File: config.mk
export PLATFORM = asap7
export DESIGN_NAME = pueo_uram_readout_sched
export DESIGN_NICKNAME = d
export VERILOG_FILES = /design/src/rtl/pueo_uram_pkg.sv /design/src/rtl/pueo_trig_fifo.sv /design/src/rtl/pueo_uram_readout_sched.sv
export SDC_FILE = /design/constraint.sdc
export NUM_CORES = 1
export LEC_CHECK = 0
export BUFFER_PORTS_ARGS = -buffer_cell BUFx2_ASAP7_75t_R
export CAP_MARGIN = 20
export CORE_ASPECT_RATIO = 1.5
export CORE_MARGIN = 1
export CORE_UTILIZATION = 45
export CORNER = TC
export DETAILED_ROUTE_END_ITERATION = 16
export PLACE_DENSITY = 0.65
export SLEW_MARGIN = 20
export SYNTH_ARGS = -nofsm -noshare
export SYNTH_HDL_FRONTEND = slang
export SYNTH_SLANG_ARGS = --single-unit
File: constraint.sdc
# times in ps, capacitances in fF
create_clock -name memclk -period 470 [get_ports memclk]
set_clock_uncertainty 20 [all_clocks]
set_input_delay 94 -clock memclk [delete_from_list [all_inputs] [get_ports memclk]]
set_output_delay 94 -clock memclk [all_outputs]
set_load 10 [all_outputs]
File: src/rtl/pueo_uram_pkg.sv
// Shared definitions for the URAM readout scheduler: default address width,
// scheduler state encoding and the start-address wrap helper.
// No ports; imported by pueo_uram_readout_sched.
package pueo_uram_pkg;

  localparam int ADDRLEN_DEFAULT = 14;

  typedef enum logic [1:0] {
    IDLE  = 2'd0,
    ISSUE = 2'd1,
    WAIT  = 2'd2
  } sched_state_t;

  // (wr - pre) modulo 2^alen. Operands arrive zero-extended to 32 bits, so
  // the plain subtraction followed by masking gives the circular-buffer wrap.
  function automatic logic [31:0] start_addr(input logic [31:0] wr,
                                             input logic [31:0] pre,
                                             input int          alen);
    logic [31:0] mask;
    mask = (alen >= 32) ? 32'hFFFF_FFFF : ((32'd1 << alen) - 32'd1);
    return (wr - pre) & mask;
  endfunction

endpackage

File: src/rtl/pueo_trig_fifo.sv
// Small register-based FIFO holding pending readout start addresses.
// Ports: clk/rst (async active-high), push/push_data, pop/pop_data (head,
// combinational), full, empty, count (registered occupancy).
module pueo_trig_fifo #(
  parameter int DEPTH = 4,
  parameter int WIDTH = 14
) (
  input  logic                     clk,
  input  logic                     rst,
  input  logic                     push,
  input  logic [WIDTH-1:0]         push_data,
  input  logic                     pop,
  output logic [WIDTH-1:0]         pop_data,
  output logic                     full,
  output logic                     empty,
  output logic [$clog2(DEPTH):0]   count
);

  localparam int PW = $clog2(DEPTH);
  localparam logic [PW:0] FULL_CNT = (PW+1)'(DEPTH);

  logic [WIDTH-1:0] mem [DEPTH];
  logic [PW-1:0]    wr_ptr;
  logic [PW-1:0]    rd_ptr;
  logic             do_push;
  logic             do_pop;

  assign full     = (count == FULL_CNT);
  assign empty    = (count == '0);
  assign pop_data = mem[rd_ptr];
  assign do_pop   = pop && !empty;
  // A push into a full FIFO is allowed when the head leaves in the same cycle.
  assign do_push  = push && (!full || do_pop);

  // DEPTH is a power of two, so the pointers wrap by natural overflow.
  always_ff @(posedge clk or posedge rst) begin
    if (rst) begin
      wr_ptr <= '0;
      rd_ptr <= '0;
      count  <= '0;
      for (int i = 0; i < DEPTH; i++) mem[i] <= '0;
    end else begin
      if (do_push) begin
        mem[wr_ptr] <= push_data;
        wr_ptr      <= wr_ptr + 1'b1;
      end
      if (do_pop) rd_ptr <= rd_ptr + 1'b1;
      case ({do_push, do_pop})
        2'b10:   count <= count + 1'b1;
        2'b01:   count <= count - 1'b1;
        default: ;
      endcase
    end
  end

endmodule

File: src/rtl/pueo_uram_readout_sched.sv
// Readout scheduler: turns trigger pulses into wrapped buffer start addresses,
// queues them and hands one at a time to all NCHAN buffers in lockstep,
// waiting for every buffer's done (or a timeout) before the next readout.
// Ports: memclk/memclk_rst_i, enable_i/clear_i/trig_i, write_addr_i/pretrig_i,
// m_axis_* (start address stream), done_i, busy_o/pending_o/overflow_o/timeout_o.
module pueo_uram_readout_sched
  import pueo_uram_pkg::*;
#(
  parameter int ADDRLEN  = ADDRLEN_DEFAULT,
  parameter int ADDRBITS = 16,
  parameter int NCHAN    = 8,
  parameter int QDEPTH   = 4,
  parameter int TIMEOUT  = 4096
) (
  input  logic                      memclk,
  input  logic                      memclk_rst_i,
  input  logic                      enable_i,
  input  logic                      clear_i,
  input  logic                      trig_i,
  input  logic [ADDRLEN-1:0]        write_addr_i,
  input  logic [ADDRLEN-1:0]        pretrig_i,
  output logic [ADDRBITS-1:0]       m_axis_tdata,
  output logic                      m_axis_tvalid,
  input  logic [NCHAN-1:0]          m_axis_tready,
  input  logic [NCHAN-1:0]          done_i,
  output logic                      busy_o,
  output logic [$clog2(QDEPTH):0]   pending_o,
  output logic                      overflow_o,
  output logic                      timeout_o
);

  localparam int              TW       = $clog2(TIMEOUT + 1);
  localparam logic [NCHAN-1:0] ALL_ONES = '1;
  localparam logic [TW-1:0]   TMO_LAST = TW'(TIMEOUT - 1);

  sched_state_t       state;
  sched_state_t       state_nxt;
  logic [ADDRLEN-1:0] addr_q;
  logic [ADDRLEN-1:0] trig_addr;
  logic [ADDRLEN-1:0] head_addr;
  logic [NCHAN-1:0]   ready_mask;
  logic [NCHAN-1:0]   done_mask;
  logic [TW-1:0]      tmo_cnt;
  logic               fifo_push;
  logic               fifo_pop;
  logic               fifo_full;
  logic               fifo_empty;
  logic               issue_done;
  logic               wait_done;
  logic               tmo_hit;
  logic               tmo_evt;
  logic               drop_evt;

  assign trig_addr = ADDRLEN'(start_addr(32'(write_addr_i), 32'(pretrig_i), ADDRLEN));

  // Including this cycle's inputs lets a buffer's single-cycle pulse finish
  // the phase on the same edge that records it.
  assign issue_done = ((ready_mask | m_axis_tready) == ALL_ONES);
  assign wait_done  = ((done_mask | done_i) == ALL_ONES);
  assign tmo_hit    = (tmo_cnt == TMO_LAST);

  assign fifo_pop  = (state == IDLE) && !fifo_empty;
  assign fifo_push = trig_i && enable_i;
  assign drop_evt  = fifo_push && fifo_full && !fifo_pop;

  // In ISSUE the timeout wins over acceptance; in WAIT a completion arriving
  // on the final cycle wins over the abort.
  assign tmo_evt = tmo_hit && ((state == ISSUE) || ((state == WAIT) && !wait_done));

  pueo_trig_fifo #(
    .DEPTH (QDEPTH),
    .WIDTH (ADDRLEN)
  ) u_fifo (
    .clk       (memclk),
    .rst       (memclk_rst_i),
    .push      (fifo_push),
    .push_data (trig_addr),
    .pop       (fifo_pop),
    .pop_data  (head_addr),
    .full      (fifo_full),
    .empty     (fifo_empty),
    .count     (pending_o)
  );

  // State register
  always_ff @(posedge memclk or posedge memclk_rst_i) begin
    if (memclk_rst_i) state <= IDLE;
    else              state <= state_nxt;
  end

  // Next-state logic
  always_comb begin
    state_nxt = state;
    case (state)
      IDLE:    if (fifo_pop) state_nxt = ISSUE;
      ISSUE: begin
        if (tmo_hit)         state_nxt = IDLE;
        else if (issue_done) state_nxt = WAIT;
      end
      WAIT:    if (wait_done || tmo_hit) state_nxt = IDLE;
      default: state_nxt = IDLE;
    endcase
  end

  // Outputs
  always_comb begin
    m_axis_tvalid = (state == ISSUE);
    busy_o        = (state != IDLE);
    m_axis_tdata  = (state == ISSUE) ? ADDRBITS'(addr_q) : '0;
  end

  // Readout datapath: current address, acceptance/completion masks, timeout
  // counter and the sticky status flags.
  always_ff @(posedge memclk or posedge memclk_rst_i) begin
    if (memclk_rst_i) begin
      addr_q     <= '0;
      ready_mask <= '0;
      done_mask  <= '0;
      tmo_cnt    <= '0;
      overflow_o <= 1'b0;
      timeout_o  <= 1'b0;
    end else begin
      if (fifo_pop) begin
        addr_q     <= head_addr;
        ready_mask <= '0;
        done_mask  <= '0;
        tmo_cnt    <= '0;
      end else if (state == ISSUE) begin
        ready_mask <= ready_mask | m_axis_tready;
        done_mask  <= done_mask | done_i;
        tmo_cnt    <= tmo_cnt + 1'b1;
      end else if (state == WAIT) begin
        done_mask  <= done_mask | done_i;
        tmo_cnt    <= tmo_cnt + 1'b1;
      end

      if (drop_evt)     overflow_o <= 1'b1;
      else if (clear_i) overflow_o <= 1'b0;

      if (tmo_evt)      timeout_o  <= 1'b1;
      else if (clear_i) timeout_o  <= 1'b0;
    end
  end

endmodule
File: asap7_excerpts/config.mk
# From asap7/config.mk (excerpt)
# The design's config.mk overrides what is set with ?=.
export DONT_USE_CELLS          = *x1p*_ASAP7* *xp*_ASAP7*
export DONT_USE_CELLS          += SDF* ICG*
export MIN_ROUTING_LAYER       ?= M2
export MIN_CLK_ROUTING_LAYER   ?= M4
export MAX_ROUTING_LAYER       ?= M7
File: asap7_excerpts/tech.lef
# From asap7/lef/asap7_tech_1x_201209.lef (excerpt)
LAYER M2
  TYPE ROUTING ;
  DIRECTION HORIZONTAL ;
  WIDTH 0.018 ;
  PITCH 0.045 0.036 ;
END M2
LAYER M3
  TYPE ROUTING ;
  DIRECTION VERTICAL ;
  PITCH 0.036 ;
  WIDTH 0.018 ;
END M3
LAYER M4
  TYPE ROUTING ;
  DIRECTION HORIZONTAL ;
  PITCH 0.048 ;
  WIDTH 0.024 ;
END M4
LAYER M5
  TYPE ROUTING ;
  DIRECTION VERTICAL ;
  PITCH 0.048 ;
  WIDTH 0.024 ;
END M5
LAYER M6
  TYPE ROUTING ;
  DIRECTION HORIZONTAL ;
  PITCH 0.064 ;
  WIDTH 0.032 ;
END M6
LAYER M7
  TYPE ROUTING ;
  DIRECTION VERTICAL ;
  PITCH 0.064 ;
  WIDTH 0.032 ;
  TYPE ROUTING ;
  DIRECTION VERTICAL ;
END M7
# From asap7/lef/asap7sc7p5t_28_R_1x_220121a.lef (excerpt)
SITE asap7sc7p5t
  CLASS CORE ;
  SIZE 0.054 BY 0.270 ;
END asap7sc7p5t
File: asap7_excerpts/setRC.tcl
# From asap7/setRC.tcl (excerpt)
# Resistance in kohm and capacitance in fF, per um of wire. Final timing uses extracted values instead.
set_layer_rc -layer M2 -resistance 4.62311E-02 -capacitance 1.84542E-01
set_layer_rc -layer M3 -resistance 3.63251E-02 -capacitance 1.53955E-01
set_layer_rc -layer M4 -resistance 2.03083E-02 -capacitance 1.89434E-01
set_layer_rc -layer M5 -resistance 1.93005E-02 -capacitance 1.71593E-01
set_layer_rc -layer M6 -resistance 1.18619E-02 -capacitance 1.76146E-01
set_layer_rc -layer M7 -resistance 1.25311E-02 -capacitance 1.47030E-01
set_wire_rc -signal -resistance 3.23151E-02 -capacitance 1.73323E-01
set_wire_rc -clock -resistance 5.13971E-02 -capacitance 1.44549E-01
File: asap7_excerpts/cells.lib
/* Parts of the Liberty data used for synthesis and timing (excerpt, values as in the source). It
   holds, for a selection of cell families, the type with the most instances after synthesis of the
   first run. Some cells of the worst setup path after layout of the first run are included. Delay
   tables are given for some arcs of that path, cut to the rows and columns near its slews and
   loads. The other tables are samples, cut to their first index points. All files have the units
   and conditions of the first. Other cells, attributes and tables are omitted. */
/* asap7/lib/NLDM/asap7sc7p5t_AO_RVT_TT_nldm_211120.lib.gz */
library (asap7sc7p5t_AO_RVT_TT_nldm_211120) {
  delay_model : table_lookup;
  capacitive_load_unit (1,ff);
  leakage_power_unit : "1pW";
  time_unit : "1ps";
  voltage_unit : "1V";
  nom_temperature : 25;
  nom_voltage : 0.7;
  operating_conditions (PVT_0P7V_25C) {
    process : 1;
    temperature : 25;
    voltage : 0.7;
  }
  cell (AO21x1_ASAP7_75t_R) {
    area : 0.08748;
    leakage_power () {
      value : 121.333;
    }
    pin (Y) {
      direction : output;
      function : "(A1 * A2) + (B)";
    }
    pin (A1) {
      direction : input;
      capacitance : 0.556025;
    }
    pin (A2) {
      direction : input;
      capacitance : 0.57002;
    }
    pin (B) {
      direction : input;
      capacitance : 0.570737;
    }
  }
}
/* asap7/lib/NLDM/asap7sc7p5t_OA_RVT_TT_nldm_211120.lib.gz */
library (asap7sc7p5t_OA_RVT_TT_nldm_211120) {
  lu_table_template (delay_template_7x7_x1) {
    variable_1 : input_net_transition;
    variable_2 : total_output_net_capacitance;
  }
  cell (OA21x2_ASAP7_75t_R) {
    area : 0.10206;
    pin (Y) {
      direction : output;
      function : "(A1 * B) + (A2 * B)";
      timing () {
        related_pin : "A2";
        timing_sense : positive_unate;
        timing_type : combinational;
        cell_rise (delay_template_7x7_x1) {
          index_1 ("10, 20");
          index_2 ("1.44, 2.88, 5.76");
          values ( \
            "21.9589, 25.6327, 31.9927", \
            "25.0815, 28.7889, 35.1427" \
          );
        }
      }
    }
    pin (A1) {
      direction : input;
      capacitance : 0.554684;
    }
    pin (A2) {
      direction : input;
      capacitance : 0.584891;
    }
    pin (B) {
      direction : input;
      capacitance : 0.572654;
    }
  }
}
/* asap7/lib/NLDM/asap7sc7p5t_SEQ_RVT_TT_nldm_220123.lib */
library (asap7sc7p5t_SEQ_RVT_TT_nldm_220123) {
  lu_table_template (delay_template_7x7) {
    variable_1 : input_net_transition;
    variable_2 : total_output_net_capacitance;
  }
  power_lut_template (passive_power_template_7x1) {
    variable_1 : input_transition_time;
  }
  cell (DFFASRHQNx1_ASAP7_75t_R) {
    area : 0.37908;
    leakage_power () {
      value : 288.555;
    }
    pin (QN) {
      direction : output;
      function : "IQN";
      timing () {
        related_pin : "CLK";
        timing_sense : non_unate;
        timing_type : rising_edge;
        cell_fall (delay_template_7x7) {
          index_1 ("20, 40");
          index_2 ("1.44, 2.88, 5.76");
          values ( \
            "63.2169, 72.3062, 85.7377", \
            "68.8819, 77.9739, 91.4094" \
          );
        }
      }
    }
    pin (CLK) {
      direction : input;
      capacitance : 0.462899;
      internal_power () {
        when : "(!D * !RESETN * !SETN * !QN)";
        rise_power (passive_power_template_7x1) {
          index_1 ("5, 10");
          values ( \
            "0.267014, 0.264108" \
          );
        }
      }
    }
    pin (D) {
      direction : input;
      capacitance : 0.561679;
    }
    pin (RESETN) {
      direction : input;
      capacitance : 0.73979;
    }
    pin (SETN) {
      direction : input;
      capacitance : 1.07945;
    }
    ff (IQN,IQNN) {
      clear : "!SETN";
      clocked_on : "CLK";
      next_state : "!D";
      preset : "!RESETN";
    }
  }
}
/* asap7/lib/NLDM/asap7sc7p5t_SIMPLE_RVT_TT_nldm_211120.lib.gz */
library (asap7sc7p5t_SIMPLE_RVT_TT_nldm_211120) {
  lu_table_template (delay_template_7x7_x1) {
    variable_1 : input_net_transition;
    variable_2 : total_output_net_capacitance;
  }
  power_lut_template (power_template_7x7_x1) {
    variable_1 : input_transition_time;
    variable_2 : total_output_net_capacitance;
  }
  cell (NOR2x1_ASAP7_75t_R) {
    area : 0.08748;
    leakage_power () {
      value : 82.0628;
    }
    pin (Y) {
      direction : output;
      function : "(!A * !B)";
      timing () {
        related_pin : "B";
        timing_sense : negative_unate;
        timing_type : combinational;
        cell_rise (delay_template_7x7_x1) {
          index_1 ("10, 20");
          index_2 ("0.72, 1.44, 2.88");
          values ( \
            "9.71345, 12.7294, 18.3724", \
            "12.2779, 15.8252, 21.623" \
          );
        }
      }
      internal_power () {
        related_pin : "B";
        rise_power (power_template_7x7_x1) {
          index_1 ("5, 10");
          index_2 ("0.72, 1.44");
          values ( \
            "0.228081, 0.232551", \
            "0.22085, 0.227728" \
          );
        }
      }
    }
    pin (A) {
      direction : input;
      capacitance : 1.00136;
    }
    pin (B) {
      direction : input;
      capacitance : 1.01718;
    }
  }
  cell (OR2x2_ASAP7_75t_R) {
    area : 0.08748;
    pin (Y) {
      direction : output;
      function : "(A) + (B)";
      timing () {
        related_pin : "B";
        timing_sense : positive_unate;
        timing_type : combinational;
        cell_fall (delay_template_7x7_x1) {
          index_1 ("20, 40, 80");
          index_2 ("2.88, 5.76");
          values ( \
            "30.7461, 36.4453", \
            "36.7419, 42.4701", \
            "45.286, 51.1951" \
          );
        }
      }
    }
    pin (A) {
      direction : input;
      capacitance : 0.506717;
    }
    pin (B) {
      direction : input;
      capacitance : 0.520764;
    }
  }
  cell (OR4x1_ASAP7_75t_R) {
    area : 0.10206;
    pin (Y) {
      direction : output;
      function : "(A) + (B) + (C) + (D)";
      timing () {
        related_pin : "D";
        timing_sense : positive_unate;
        timing_type : combinational;
        cell_fall (delay_template_7x7_x1) {
          index_1 ("20, 40");
          index_2 ("0.72, 1.44, 2.88");
          values ( \
            "39.549, 43.6281, 50.2253", \
            "42.9612, 47.0284, 53.5922" \
          );
        }
      }
    }
    pin (A) {
      direction : input;
      capacitance : 0.596175;
    }
    pin (B) {
      direction : input;
      capacitance : 0.551855;
    }
    pin (C) {
      direction : input;
      capacitance : 0.547777;
    }
    pin (D) {
      direction : input;
      capacitance : 0.567232;
    }
  }
}
; ---- Yosys cells after proc, flatten, opt, wreduce, memory -nomap -nowiden
; Index checks and enable logic that the tools add are counted.
[classes]
n_mux = 24
reduce_logical = 25
eq_ne = 11
n_addsub = 6
order_cmp = 3
bitwise = 4
[op_table]
columns = operator, n
row1 = $bwmux 56, 1
row2 = $mux 14, 4
row3 = $mux 8, 5
row4 = $mux 13, 3
row5 = $bmux 14 s2, 1
row6 = $demux 14 s2, 1
row7 = $eq 8x8->1 const B, 2
row8 = $or 8x8->8, 2
row9 = $sub 14x14->14, 1
row10 = $add 13x1->13 const B, 1
row11 = $eq 13x12->1 const B, 1
row12 = $reduce_bool 2->1, 5
row13 = $logic_and 1x1->1, 9
row14 = $mux 2, 4
row15 = $ge 3x3->1 const B, 2
row16 = $not 2->3, 2
row17 = $pmux 2 s3, 1
row18 = $pmux 3 s2, 1
row19 = $add 2x1->2 const B, 2
row20 = $eq 2x1->1 const B, 2
row21 = $eq 2x2->1 const B, 2
row22 = $logic_not 1->1, 4
row23 = $add 3x1->3 const B, 1
row24 = $eq 3x3->1 const B, 1
row25 = other kinds (11), 15
[word_totals]
out_inout_bits = 23
in_bits = 49
wordCells = 87
reg_bits = 110

; ---- Longest topological paths before layout
; Gate-level depths: netlist of the first run.
[logic_depth]
ltp_word = 8
ltp_mapped = 9

; ---- Hierarchy
; Synthesis of the first run repeated with hierarchy kept, for this count alone.
[unflattened]
hier_cells = 715
hier_area_um2 = 96.636
[modules_own_cells]
columns = module, seq_area_each_um2, instances, area_each_um2, cells_per_inst
row1 = pueo_trig_fifo, 23.882, 1, 49.893, 372
row2 = pueo_uram_readout_sched, 17.817, 1, 46.743, 343

; ---- Worst setup path before layout of the first run
; Ideal clock, no wire load.
[synth_timing]
path_kind = register to register
start = reg tmo_cnt[2]
end = reg state[1]
stages_incl_launch_ff = 8
t_arrival_ps = 344.7
path_slack_ps = 86.5
required_time_ps = 431.2
setup_ps = 18.8
path_cell_list = DFFASRHQNx1 -> OR5x1 -> OR4x1 -> OR2x2 -> OR5x1 -> OA211x2 -> NOR2x1 -> OA21x2
[synth_via]
elab_chain_len = 4
elab_cells_between_ends = 7
classes_between = eq/ne: 3 / mux: 2 / reduce/logical: 2
[synth_lines]
columns = item, line_no
row1 = from (decl), pueo_uram_readout_sched.sv:43  ; logic [TW-1:0] tmo_cnt;
row2 = from (signal assigned), pueo_uram_readout_sched.sv:131  ; tmo_cnt <= tmo_cnt + 1'b1;
row3 = from (signal assigned), pueo_uram_readout_sched.sv:134  ; tmo_cnt <= tmo_cnt + 1'b1;
row4 = $eq 13x12->1 *, pueo_uram_readout_sched.sv:60  ; assign tmo_hit = (tmo_cnt == TMO_LAST);
row5 = $logic_or 1x1->1, pueo_uram_readout_sched.sv:100  ; WAIT: if (wait_done || tmo_hit) state_nxt = IDLE;
row6 = $ne 2x1->1 (no line), n/a
row7 = $reduce_and 3->1 (no line), n/a
row8 = to (signal assigned), pueo_uram_readout_sched.sv:88  ; else state <= state_nxt;
row9 = to (decl), pueo_uram_readout_sched.sv:36  ; sched_state_t state;
; Mark *: on every way between the ends. The rest lies on a longest branch, timed or not.
; A chain may end at the register's enable or synchronous reset.

; ---- Worst setup path in the final report of the first run
; Same ends and word-level chain as after synthesis.

; ---- Use of the excerpt's cells after synthesis of the first run
[synth_cells_by_type]
columns = lib_cell, n, area_um2
row1 = DFFASRHQNx1, 110, 41.699
row2 = NOR2x1, 75, 6.561
row3 = AO21x1, 63, 5.511
row4 = OA21x2, 37, 3.776
row5 = OR2x2, 12, 1.050
row6 = OR4x1, 8, 0.816
row7 = types not in the excerpt (28), 355, 34.817
row8 = all cells, 660, 94.231

; ---- Cell delays on the worst setup path of the routed design of the first run
; With extracted wires. A load is pins plus wire; the timer also models wire resistance, so a delay can differ from the table's value at that load.
[layout_path_start]
path_kind = register to register
launch_clk_at_ps = 65.2
[layout_path_arcs]
columns = lib_cell, pins, edge_in_out, wire_delay_in_ps, input_transition_ps, load_fF, arc_delay_ps, out_arrival_ps
row1 = DFFASRHQNx1, CLK -> QN, rise -> fall, 0.0, 28.1, 5.16, 85.0, 150.2
row2 = OR5x1, C -> Y, fall -> fall, 0.5, 55.1, 3.06, 65.0, 215.7
row3 = OR4x1, D -> Y, fall -> fall, 0.4, 34.0, 2.36, 50.1, 266.2
row4 = OR2x2, B -> Y, fall -> fall, 0.2, 26.2, 2.90, 32.6, 298.9
row5 = OR5x1, E -> Y, fall -> fall, 0.2, 16.7, 2.22, 56.2, 355.3
row6 = OA211x2, C -> Y, fall -> fall, 0.2, 27.9, 1.72, 45.9, 401.4
row7 = NOR2x1, B -> Y, fall -> rise, 0.1, 16.4, 0.61, 10.8, 412.3
row8 = OA21x2, A2 -> Y, rise -> rise, 0.0, 18.9, 0.67, 22.7, 435.1
[layout_path_end]
t_arrival_ps = 435.2
required_time_ps = 500.1
path_slack_ps = 65.0

==> results of run 1 <==
-- where the power goes --
| part | switching (uW) | total [uW] | internal, uW | leakage [uW] |
|---|---|---|---|---|
| registers | 115 | 573 | 458 | 0.0194 |
| logic | 407 | 742 | 335 | 0.0471 |
| clock network | 86.0 | 143 | 57.3 | 0.00199 |
-- logic make-up (layout without fill, tap and decap cells) --
logic type	count (synthesis)	count (layout)	share of synthesized area
and+or+nand+nor	224	224	0.2120
buffers and inverters	90	150	0.05199
DFF	110	110	0.4425
AOI/OAI and AO/OA	194	194	0.2261
other	2	112	0.0009284
xor gates and xnor gates	32	32	0.05462
adders and majority gates	8	8	0.01191
-- metrics by stage --
stage	setup slack, ps	std cells	instance area, um2	utilization	total power [uW]
floorplan	62.39	770	99.04	-	1230
global placement	73.92	945	106.4	0.5150	1315
detailed placement	71.05	945	106.4	0.5150	1326
CTS	65.08	960	108.0	0.5229	1466
global route	55.91	960	108.0	0.5229	1513
finish	64.97	960	108.0	0.5229	1459
-- worst reg2reg max path, delay by kind of cell, from the launching register on --
family | cells | stage delay (ps)
flip-flops | 1 | 85
AO/OA/AOI/OAI | 2 | 69
AND/OR/NAND/NOR | 5 | 216
-- state kept, by name, summed over array words and instances (netlist names) --
| register | cells |
|---|---|
| ready_mask | 8 |
| tmo_cnt | 13 |
| u_fifo.mem | 56 |
| addr_q | 14 |
| done_mask | 8 |
| timeout_o | 1 |
| u_fifo.rd_ptr | 2 |
| u_fifo.count | 3 |
| overflow_o | 1 |
| state | 2 |
| u_fifo.wr_ptr | 2 |
-- layout by cell type (no fill, tap or decap), types with 2 or more instances in the layout --
master and instances:
XOR2x2 5, BUFx4 9, OAI22x1 2, AOI22x1 4
BUFx3 8, AND2x2 56, OA31x2 2, AO221x1 10
XNOR2x2 26, MAJx2 7, OR3x1 20, NAND2x1 33
AND3x1 15, BUFx2 71, AO21x1 63, OR5x1 2
AOI21x1 30, TIEHIx1 110, AO32x1 2, OA211x2 17
OAI21x1 18, NOR2x1 75, DFFASRHQNx1 110, INVx1 56
TIELOx1 2, NOR3x1 2, OR2x2 12, OR4x1 8
AO22x1 6, BUFx10 2, OA21x2 37
-- layout make-up --
cell class / count / area, um2 / share of cell area
Tie cell: 112 / 4.899 / 0.04535
Clock buffer: 13 / 1.443 / 0.01336
Multi-Input combinational cell: 458 / 47.55 / 0.4401
Timing Repair Buffer: 78 / 5.934 / 0.05493
Inverter: 57 / 2.522 / 0.02335
Tap cell: 130 / 3.791 / 0.03509
Sequential cell: 110 / 41.70 / 0.3860
Clock inverter: 2 / 0.1895 / 0.001755
-- metal layers --
metal / track usage / routed length (um) / up-vias
M5: 0.02044 / 38 / 0
M7: 0 / 0 / -
M2: 0.1749 / 650 / 3482
M3: 0.1890 / 982 / 264
M1: - / - / 2427
M6: 0 / 0 / 0
M4: 0.01748 / 119 / 34
-- worst max path at each step --
stage,from,endpoint,slack (ps),cells past startpoint
after detailed placement,tmo_cnt[2],state[1],71,7
after floorplan,memclk_rst_i,addr_q[0],62,1
after global placement,tmo_cnt[2],state[1],74,7
after global routing,tmo_cnt[2],state[1],56,7
final,tmo_cnt[2],state[1],65,7
after CTS,tmo_cnt[2],state[1],65,7
==> results.yml, run 1 <==
critical_path:
  critPathKind: "flop to flop"
  crit_arrival_ps: 435
  endpoint_kind: "flop"
  critical_path_buf_inv_count: 0
  reg2reg_depth: 7
  cpPeakStageDelay_ps: 85
  r2r-start: "tmo_cnt[2]"
  worstPathMaxFanout: 6
  cp_cell_sequence: "OR5x1 > OR4x1 > OR2x2 > OR5x1 > OA211x2 > NOR2x1 > OA21x2"
  r2r-end: "state[1]"
  path_delay_family: "simple AND/OR/NAND/NOR gates"
  cp.required_ps: 500
  crit_top_cell: "OR5x1"
  start_kind: "flop"
  rrSetupSlack_ps: 65
  critical_path.slowest_cell: "DFFASRHQNx1"
die:
  io-pin-count: 72
  die-width_um: 13.82
  fp-row-count: 65
  start_util: 0.4561
  core_um2: 206.6
  die_area_um2: 272.5
  die_y_um: 19.72
logic_synthesis:
  postSynthAreaPerCell_um2: 0.1428
  yosys.area.top_type: "DFFASRHQNx1"
  synth_top_area_share: 0.4425
  synth_common_cells: "DFFASRHQNx1, NOR2x1, AO21x1, INVx1, AND2x2"
  synth.most_common_cell: "DFFASRHQNx1"
  yosysSeqAreaShare: 0.4425
  syn_inst: 660
  ys_types: 34
  yosys-top-cells-area: "DFFASRHQNx1, NOR2x1, AO21x1"
  synth_warnings: 1
  synth_seq_cells: 110
  syn_area_um2: 94.23
  synth_flop_cell: "DFFASRHQNx1"
  async_reset_ff_frac: 1.000
sta:
  fin_crit_sh: 0.8618
  slew-limit-headroom: 0.2852
  report.final.slew_viol_count: 0
  hold_violations: 0
  finalSetupViolations: 0
  period_minus_slack_ps: 405.0
  holdWs_ps: 16.59
  tns_ps: 0
  worst_pin_slew_ps: 228.7
  rsz0062_at_grt: "no"
  max_freq_ghz: 2.469
global_route:
  grt_first_pass_wirelength_um: 2969
  overflow: 0
  grt_max_degree: 60
  grt_pass1_vias: 5996
  grt_usage: 0.08327
worst_hold_path:
  hold_path_class: "input pin to flop"
  min_from: "clear_i"
  hold_path_depth: 2
  hold_end: "timeout_o"
routing:
  drc: 0
  drtIter0Drc: 180
  drt_first_pass_iters: 3
  antenna_left: 0
  vias: 6207
  drt-total-wl_um: 1791
  via_per_inst: 6.466
  wl_per_cell_um: 1.866
outcome:
  status: "finished clean"
clock_network:
  clk_pin_slew_ps: 29
  cts_tree: "built"
  clockBufferDepth: 2
  htreeDepth: 3
  clock_sinks: 110
  cts-root-buf: "BUFx4"
  hold_buffers: 0
  post_cts_resize_count: 0
  cts_setup_buffers: 0
  clk_latency_ps: 67
  cts_inserted_buffers: 9
cells_and_area:
  syn2layout_area_growth_pct: 14.64
  final_nets: 876
  fillers: 1080
  n_antenna_cell: 0
  layout-drive-gt1-share: 0.3120
place:
  dpl.hpwl_um: 1350
  port_buffers: 69
  gp_routability_congestion: 0.5401
power:
  p_leak_uw: 0.06843
  ir_drop_uv: 3048
  power.density_nw_per_um2: 13500
flow_run:
  drv_cap: 0
Power figures use the tool's default switching activity.
==> inputs of run 2 (changes only) <==
==> constraint.sdc (replaced) <==
# times in ps, capacitances in fF
create_clock -name memclk -period 430 [get_ports memclk]
set_clock_uncertainty 20 [all_clocks]
set_input_delay 86 -clock memclk [delete_from_list [all_inputs] [get_ports memclk]]
set_output_delay 86 -clock memclk [all_outputs]
set_load 10 [all_outputs]
==> run 2 against run 1 <==
Effect of this change:
- clock power up 9%
- combinational power rose by 12%
- register-to-register slack worse by 30 ps
- non-clock buffer count is 6 higher
- total power is 10% higher
- count of clock-buffer cells in the layout fell by 2
- via count increased by 1.3%
- sequential share of layout area decreased by 0.19 points
- critical endpoint unchanged
- largest power group unchanged
- highest routed layer unchanged
==> results.yml, run 2 (synthesis gave the netlist of run 1 again) <==
cells_and_area:
  layout-drive-gt1-share: 0.3170
  reg_top3: "u_fifo.mem: 56 flops, addr_q: 14 flops, tmo_cnt: 13 flops"
  fillers: 1100
  layout_common_cells: "DFFASRHQNx1, TIEHIx1, NOR2x1"
  largest_register_ffs: 56
  n_antenna_cell: 0
  syn2layout_area_growth_pct: 15.19
  regMostFlops: "u_fifo.mem"
  final_cells: 966
  final_core_util: 0.5254
  final_nets: 882
clock_network:
  hold_buffers: 0
  htreeDepth: 3
  clk_latency_ps: 68
  post_cts_resize_count: 0
  clockBufferDepth: 2
  cts_tree: "built"
  cts-root-buf: "BUFx4"
  cts_inserted_buffers: 9
  clk_pin_slew_ps: 32
  clock_sinks: 110
  cts_setup_buffers: 0
routing:
  drc: 0
  antenna_left: 0
  drt_first_pass_iters: 4
  via_per_inst: 6.510
  drtIter0Drc: 118
  wl_per_cell_um: 1.877
  drt-total-wl_um: 1813
  vias: 6289
power:
  ir_drop_uv: 3070
  power.density_nw_per_um2: 14780
  p_leak_uw: 0.06922
die:
  fp-row-count: 65
  die_y_um: 19.72
  start_util: 0.4561
  io-pin-count: 72
  die_area_um2: 272.5
  core_um2: 206.6
  die-width_um: 13.82
sta:
  report.final.slew_viol_count: 0
  holdWs_ps: 7.393
  tns_ps: 0
  finalSetupViolations: 0
  rsz0062_at_grt: "no"
  fin_ws_ps: 34.49
  period_minus_slack_ps: 395.5
  fin_crit_sh: 0.9198
  hold_violations: 0
  slew-limit-headroom: 0.3702
  worst_pin_slew_ps: 201.6
  max_freq_ghz: 2.528
critical_path:
  endpoint_kind: "flop"
  r2r-start: "tmo_cnt[4]"
  start_kind: "flop"
  worstPathMaxFanout: 4
  cp.required_ps: 462
  crit_path_start: "tmo_cnt[4]"
  rrSetupSlack_ps: 34
  critPathKind: "flop to flop"
  crit_arrival_ps: 427
place:
  placedCellCount: 951
  pre_cts_ws_ps: 42.90
  dpl.hpwl_um: 1359
  gp_routability_congestion: 0.5519
  port_buffers: 69
global_route:
  grt_first_pass_wirelength_um: 2961
  grt_pass1_vias: 6070
  overflow: 0
  grt_usage: 0.08314
  grt_max_degree: 57
worst_hold_path:
  hold_path_class: "input pin to flop"
  min_from: "clear_i"
outcome:
  status: "finished clean"
flow_run:
  drv_cap: 0
==> run 2: critical path: stages (launching register included) <==
cell and delay [ps]:
DFFASRHQNx1 74, OR5x1 63, OR4x1 50, OR2x2 33
OR5x1 57, OA211x2 47, NOR2x1 11, OA21x2 23
==> run 2: per-layer routing <==
| layer | vias to the layer above | global-route usage | wire (um) |
|---|---|---|---|
| M1 | 2437 | - | - |
| M2 | 3557 | 0.1755 | 671 |
| M3 | 263 | 0.1892 | 994 |
| M4 | 32 | 0.01589 | 111 |
| M5 | 0 | 0.02044 | 35 |
| M6 | 0 | 0 | 0 |
| M7 | - | 0 | 0 |
==> run 2: final cells by class <==
| cell class | instances | area [um2] | area share |
|---|---|---|---|
| tie cells | 112 | 4.899 | 0.04513 |
| clock buffers | 11 | 1.196 | 0.01101 |
| inverters | 57 | 2.522 | 0.02324 |
| repair buffers | 84 | 6.517 | 0.06004 |
| multi-input cells | 458 | 47.55 | 0.4380 |
| flip-flops and latches | 110 | 41.70 | 0.3842 |
| clock inverters | 4 | 0.3791 | 0.003492 |
| well taps | 130 | 3.791 | 0.03492 |
==> run 2: stage by stage <==
step | area (um2) | total power, uW
global placement | 107.0 | 1449
CTS | 108.5 | 1611
global route | 108.5 | 1664
floorplan | 99.04 | 1345
finish | 108.5 | 1604
detailed placement | 107.0 | 1461
==> run 2: where the power goes <==
group          switching (uW)  total (uW)  leakage, uW  internal [uW]
Combinational             452         828       0.0479            376
Sequential                121         621       0.0194            500
Clock                     100         156      0.00191           55.4
==> run 2: worst paths after layout <==
path | endpoint | depth (start not counted)
worst max-delay path | state[1] | 7
worst min-delay path | timeout_o | 2
worst max register to register | state[1] | 7
worst min register to register | u_fifo.mem[30] | 1
max in group asynchronous | u_fifo.mem[42] | 3
min in group asynchronous | ready_mask[2] | 2
==> inputs of run 3 (changes only) <==
--- a/config.mk
+++ b/config.mk
@@ -9,10 +9,10 @@
 export CAP_MARGIN = 20
 export CORE_ASPECT_RATIO = 1.5
 export CORE_MARGIN = 1
-export CORE_UTILIZATION = 45
+export CORE_UTILIZATION = 50
 export CORNER = TC
 export DETAILED_ROUTE_END_ITERATION = 16
-export PLACE_DENSITY = 0.65
+export PLACE_DENSITY = 0.7
 export SLEW_MARGIN = 20
 export SYNTH_ARGS = -nofsm -noshare
 export SYNTH_HDL_FRONTEND = slang
==> run 3 against run 2 <==
Effect of this change:
- maximum frequency grew 0.24%
- final area fell by 0.17%
- global-route usage increased by 0.72 points
- final cell count decreased by 0.62%
- combinational power about the same
- core utilization rose by 6.3 points
- non-clock buffer count rose by 1
==> results.yml, run 3 (synthesis gave the netlist of run 1 again) <==
cells_and_area:
  layout-drive-gt1-share: 0.3186
  largest_register_ffs: 56
  multiInputGateArea_um2: 47.55
  n_antenna_cell: 0
  register_area_um2: 41.70
  fillers: 980
  final_nets: 883
  regMostFlops: "u_fifo.mem"
  syn2layout_area_growth_pct: 14.99
  layout_common_cells: "DFFASRHQNx1, TIEHIx1, NOR2x1"
  reg_top3: "u_fifo.mem: 56 flops, addr_q: 14 flops, tmo_cnt: 13 flops"
routing:
  wl_per_cell_um: 1.888
  drt-total-wl_um: 1812
  drt_first_pass_iters: 2
  via_per_inst: 6.694
  vias: 6426
  drtIter0Drc: 108
  wl_m4_um: 128
  drc: 0
  antenna_left: 0
  m2Wirelength_um: 623
  wl_m3_um: 1018
sta:
  max_freq_ghz: 2.535
  fin_ws_ps: 35.45
  finalSetupViolations: 0
  slew-limit-headroom: 0.4713
  worst_pin_slew_ps: 169.2
  holdWs_ps: 7.282
  period_minus_slack_ps: 394.6
  hold_violations: 0
  rsz0062_at_grt: "no"
  tns_ps: 0
  fin_crit_sh: 0.9176
  report.final.slew_viol_count: 0
clock_network:
  cts-root-buf: "BUFx4"
  post_cts_resize_count: 0
  htreeDepth: 3
  clock_sinks: 110
  cts_tree: "built"
  clockBufferDepth: 2
  cts_inserted_buffers: 9
  clk_latency_ps: 68
  hold_buffers: 0
  clk_pin_slew_ps: 33
  cts_setup_buffers: 0
critical_path:
  endpoint_kind: "primary output"
  critical_path.slowest_cell: "DFFASRHQNx1"
  critical_path_buf_inv_count: 2
  critPathKind: "flop to primary output"
  path_delay_family: "flip-flops"
  start_kind: "flop"
  crit_arrival_ps: 289
  cp_cell_sequence: "INVx1 > NAND2x2 > NOR2x1 > BUFx2"
  worstPathMaxFanout: 16
  cp.required_ps: 324
  cpPeakStageDelay_ps: 75
place:
  gp_routability_congestion: 0.5417
  dpl.hpwl_um: 1395
  port_buffers: 69
  pre_cts_ws_ps: 41.80
power:
  ir_drop_uv: 8147
  power.density_nw_per_um2: 14840
  p_leak_uw: 0.06907
die:
  start_util: 0.5118
  core_um2: 184.1
  io-pin-count: 72
  die-width_um: 13.21
  die_y_um: 18.81
  fp-row-count: 61
  die_area_um2: 248.5
flow_run:
  drv_cap: 0
global_route:
  overflow: 0
  grt_pass1_vias: 6055
  grt_first_pass_wirelength_um: 2950
  grt_max_degree: 48
  grt_usage: 0.09029
outcome:
  status: "finished clean"
worst_hold_path:
  hold_path_class: "input pin to flop"
[run 3: where the power goes]
| group | leakage, uW | switching (uW) | internal (uW) |
|---|---|---|---|
| Combinational | 0.0477 | 453 | 374 |
| Sequential | 0.0194 | 121 | 500 |
| Clock | 0.00205 | 99.0 | 60.9 |
[run 3: path summary, 6_finish.rpt]
path | from | endpoint | slack (ps) | cells after the start
worst min register to register | u_fifo.mem[44] | u_fifo.mem[44] | 35 | 1
worst max-delay path | state[0] | m_axis_tdata[6] | 35 | 4
worst max register to register | tmo_cnt[1] | state[1] | 39 | 7
max in group asynchronous | memclk_rst_i | u_fifo.mem[13] | 254 | 3
worst min-delay path | clear_i | timeout_o | 7 | 2
min in group asynchronous | memclk_rst_i | ready_mask[7] | 21 | 2
[run 3: layer usage]
metal | track usage | part of all wire
M3 | 0.2051 | 0.56
M2 | 0.1911 | 0.34
M6 | 0 | 0
M7 | 0 | 0
M4 | 0.01661 | 0.071
M5 | 0.02450 | 0.023
[run 3: stage by stage]
stage / area [um2] / utilization / power [uW] / cells
after detailed placement: 106.7 / 0.5793 / 1458 / 944
after floorplan: 99.04 / - / 1345 / 770
after CTS: 108.4 / 0.5886 / 1611 / 960
final: 108.4 / 0.5886 / 1608 / 960
after global placement: 106.7 / 0.5793 / 1444 / 944
after global routing: 108.4 / 0.5886 / 1666 / 960
[run 3: area by class of cell]
class	instances	share of cell area
flip-flops and latches	110	0.3848
inverters	57	0.02328
clock inverters	4	0.003364
multi-input cells	458	0.4388
repair buffers	85	0.05934
tie cells	112	0.04521
clock buffers	12	0.01238
well taps	122	0.03283
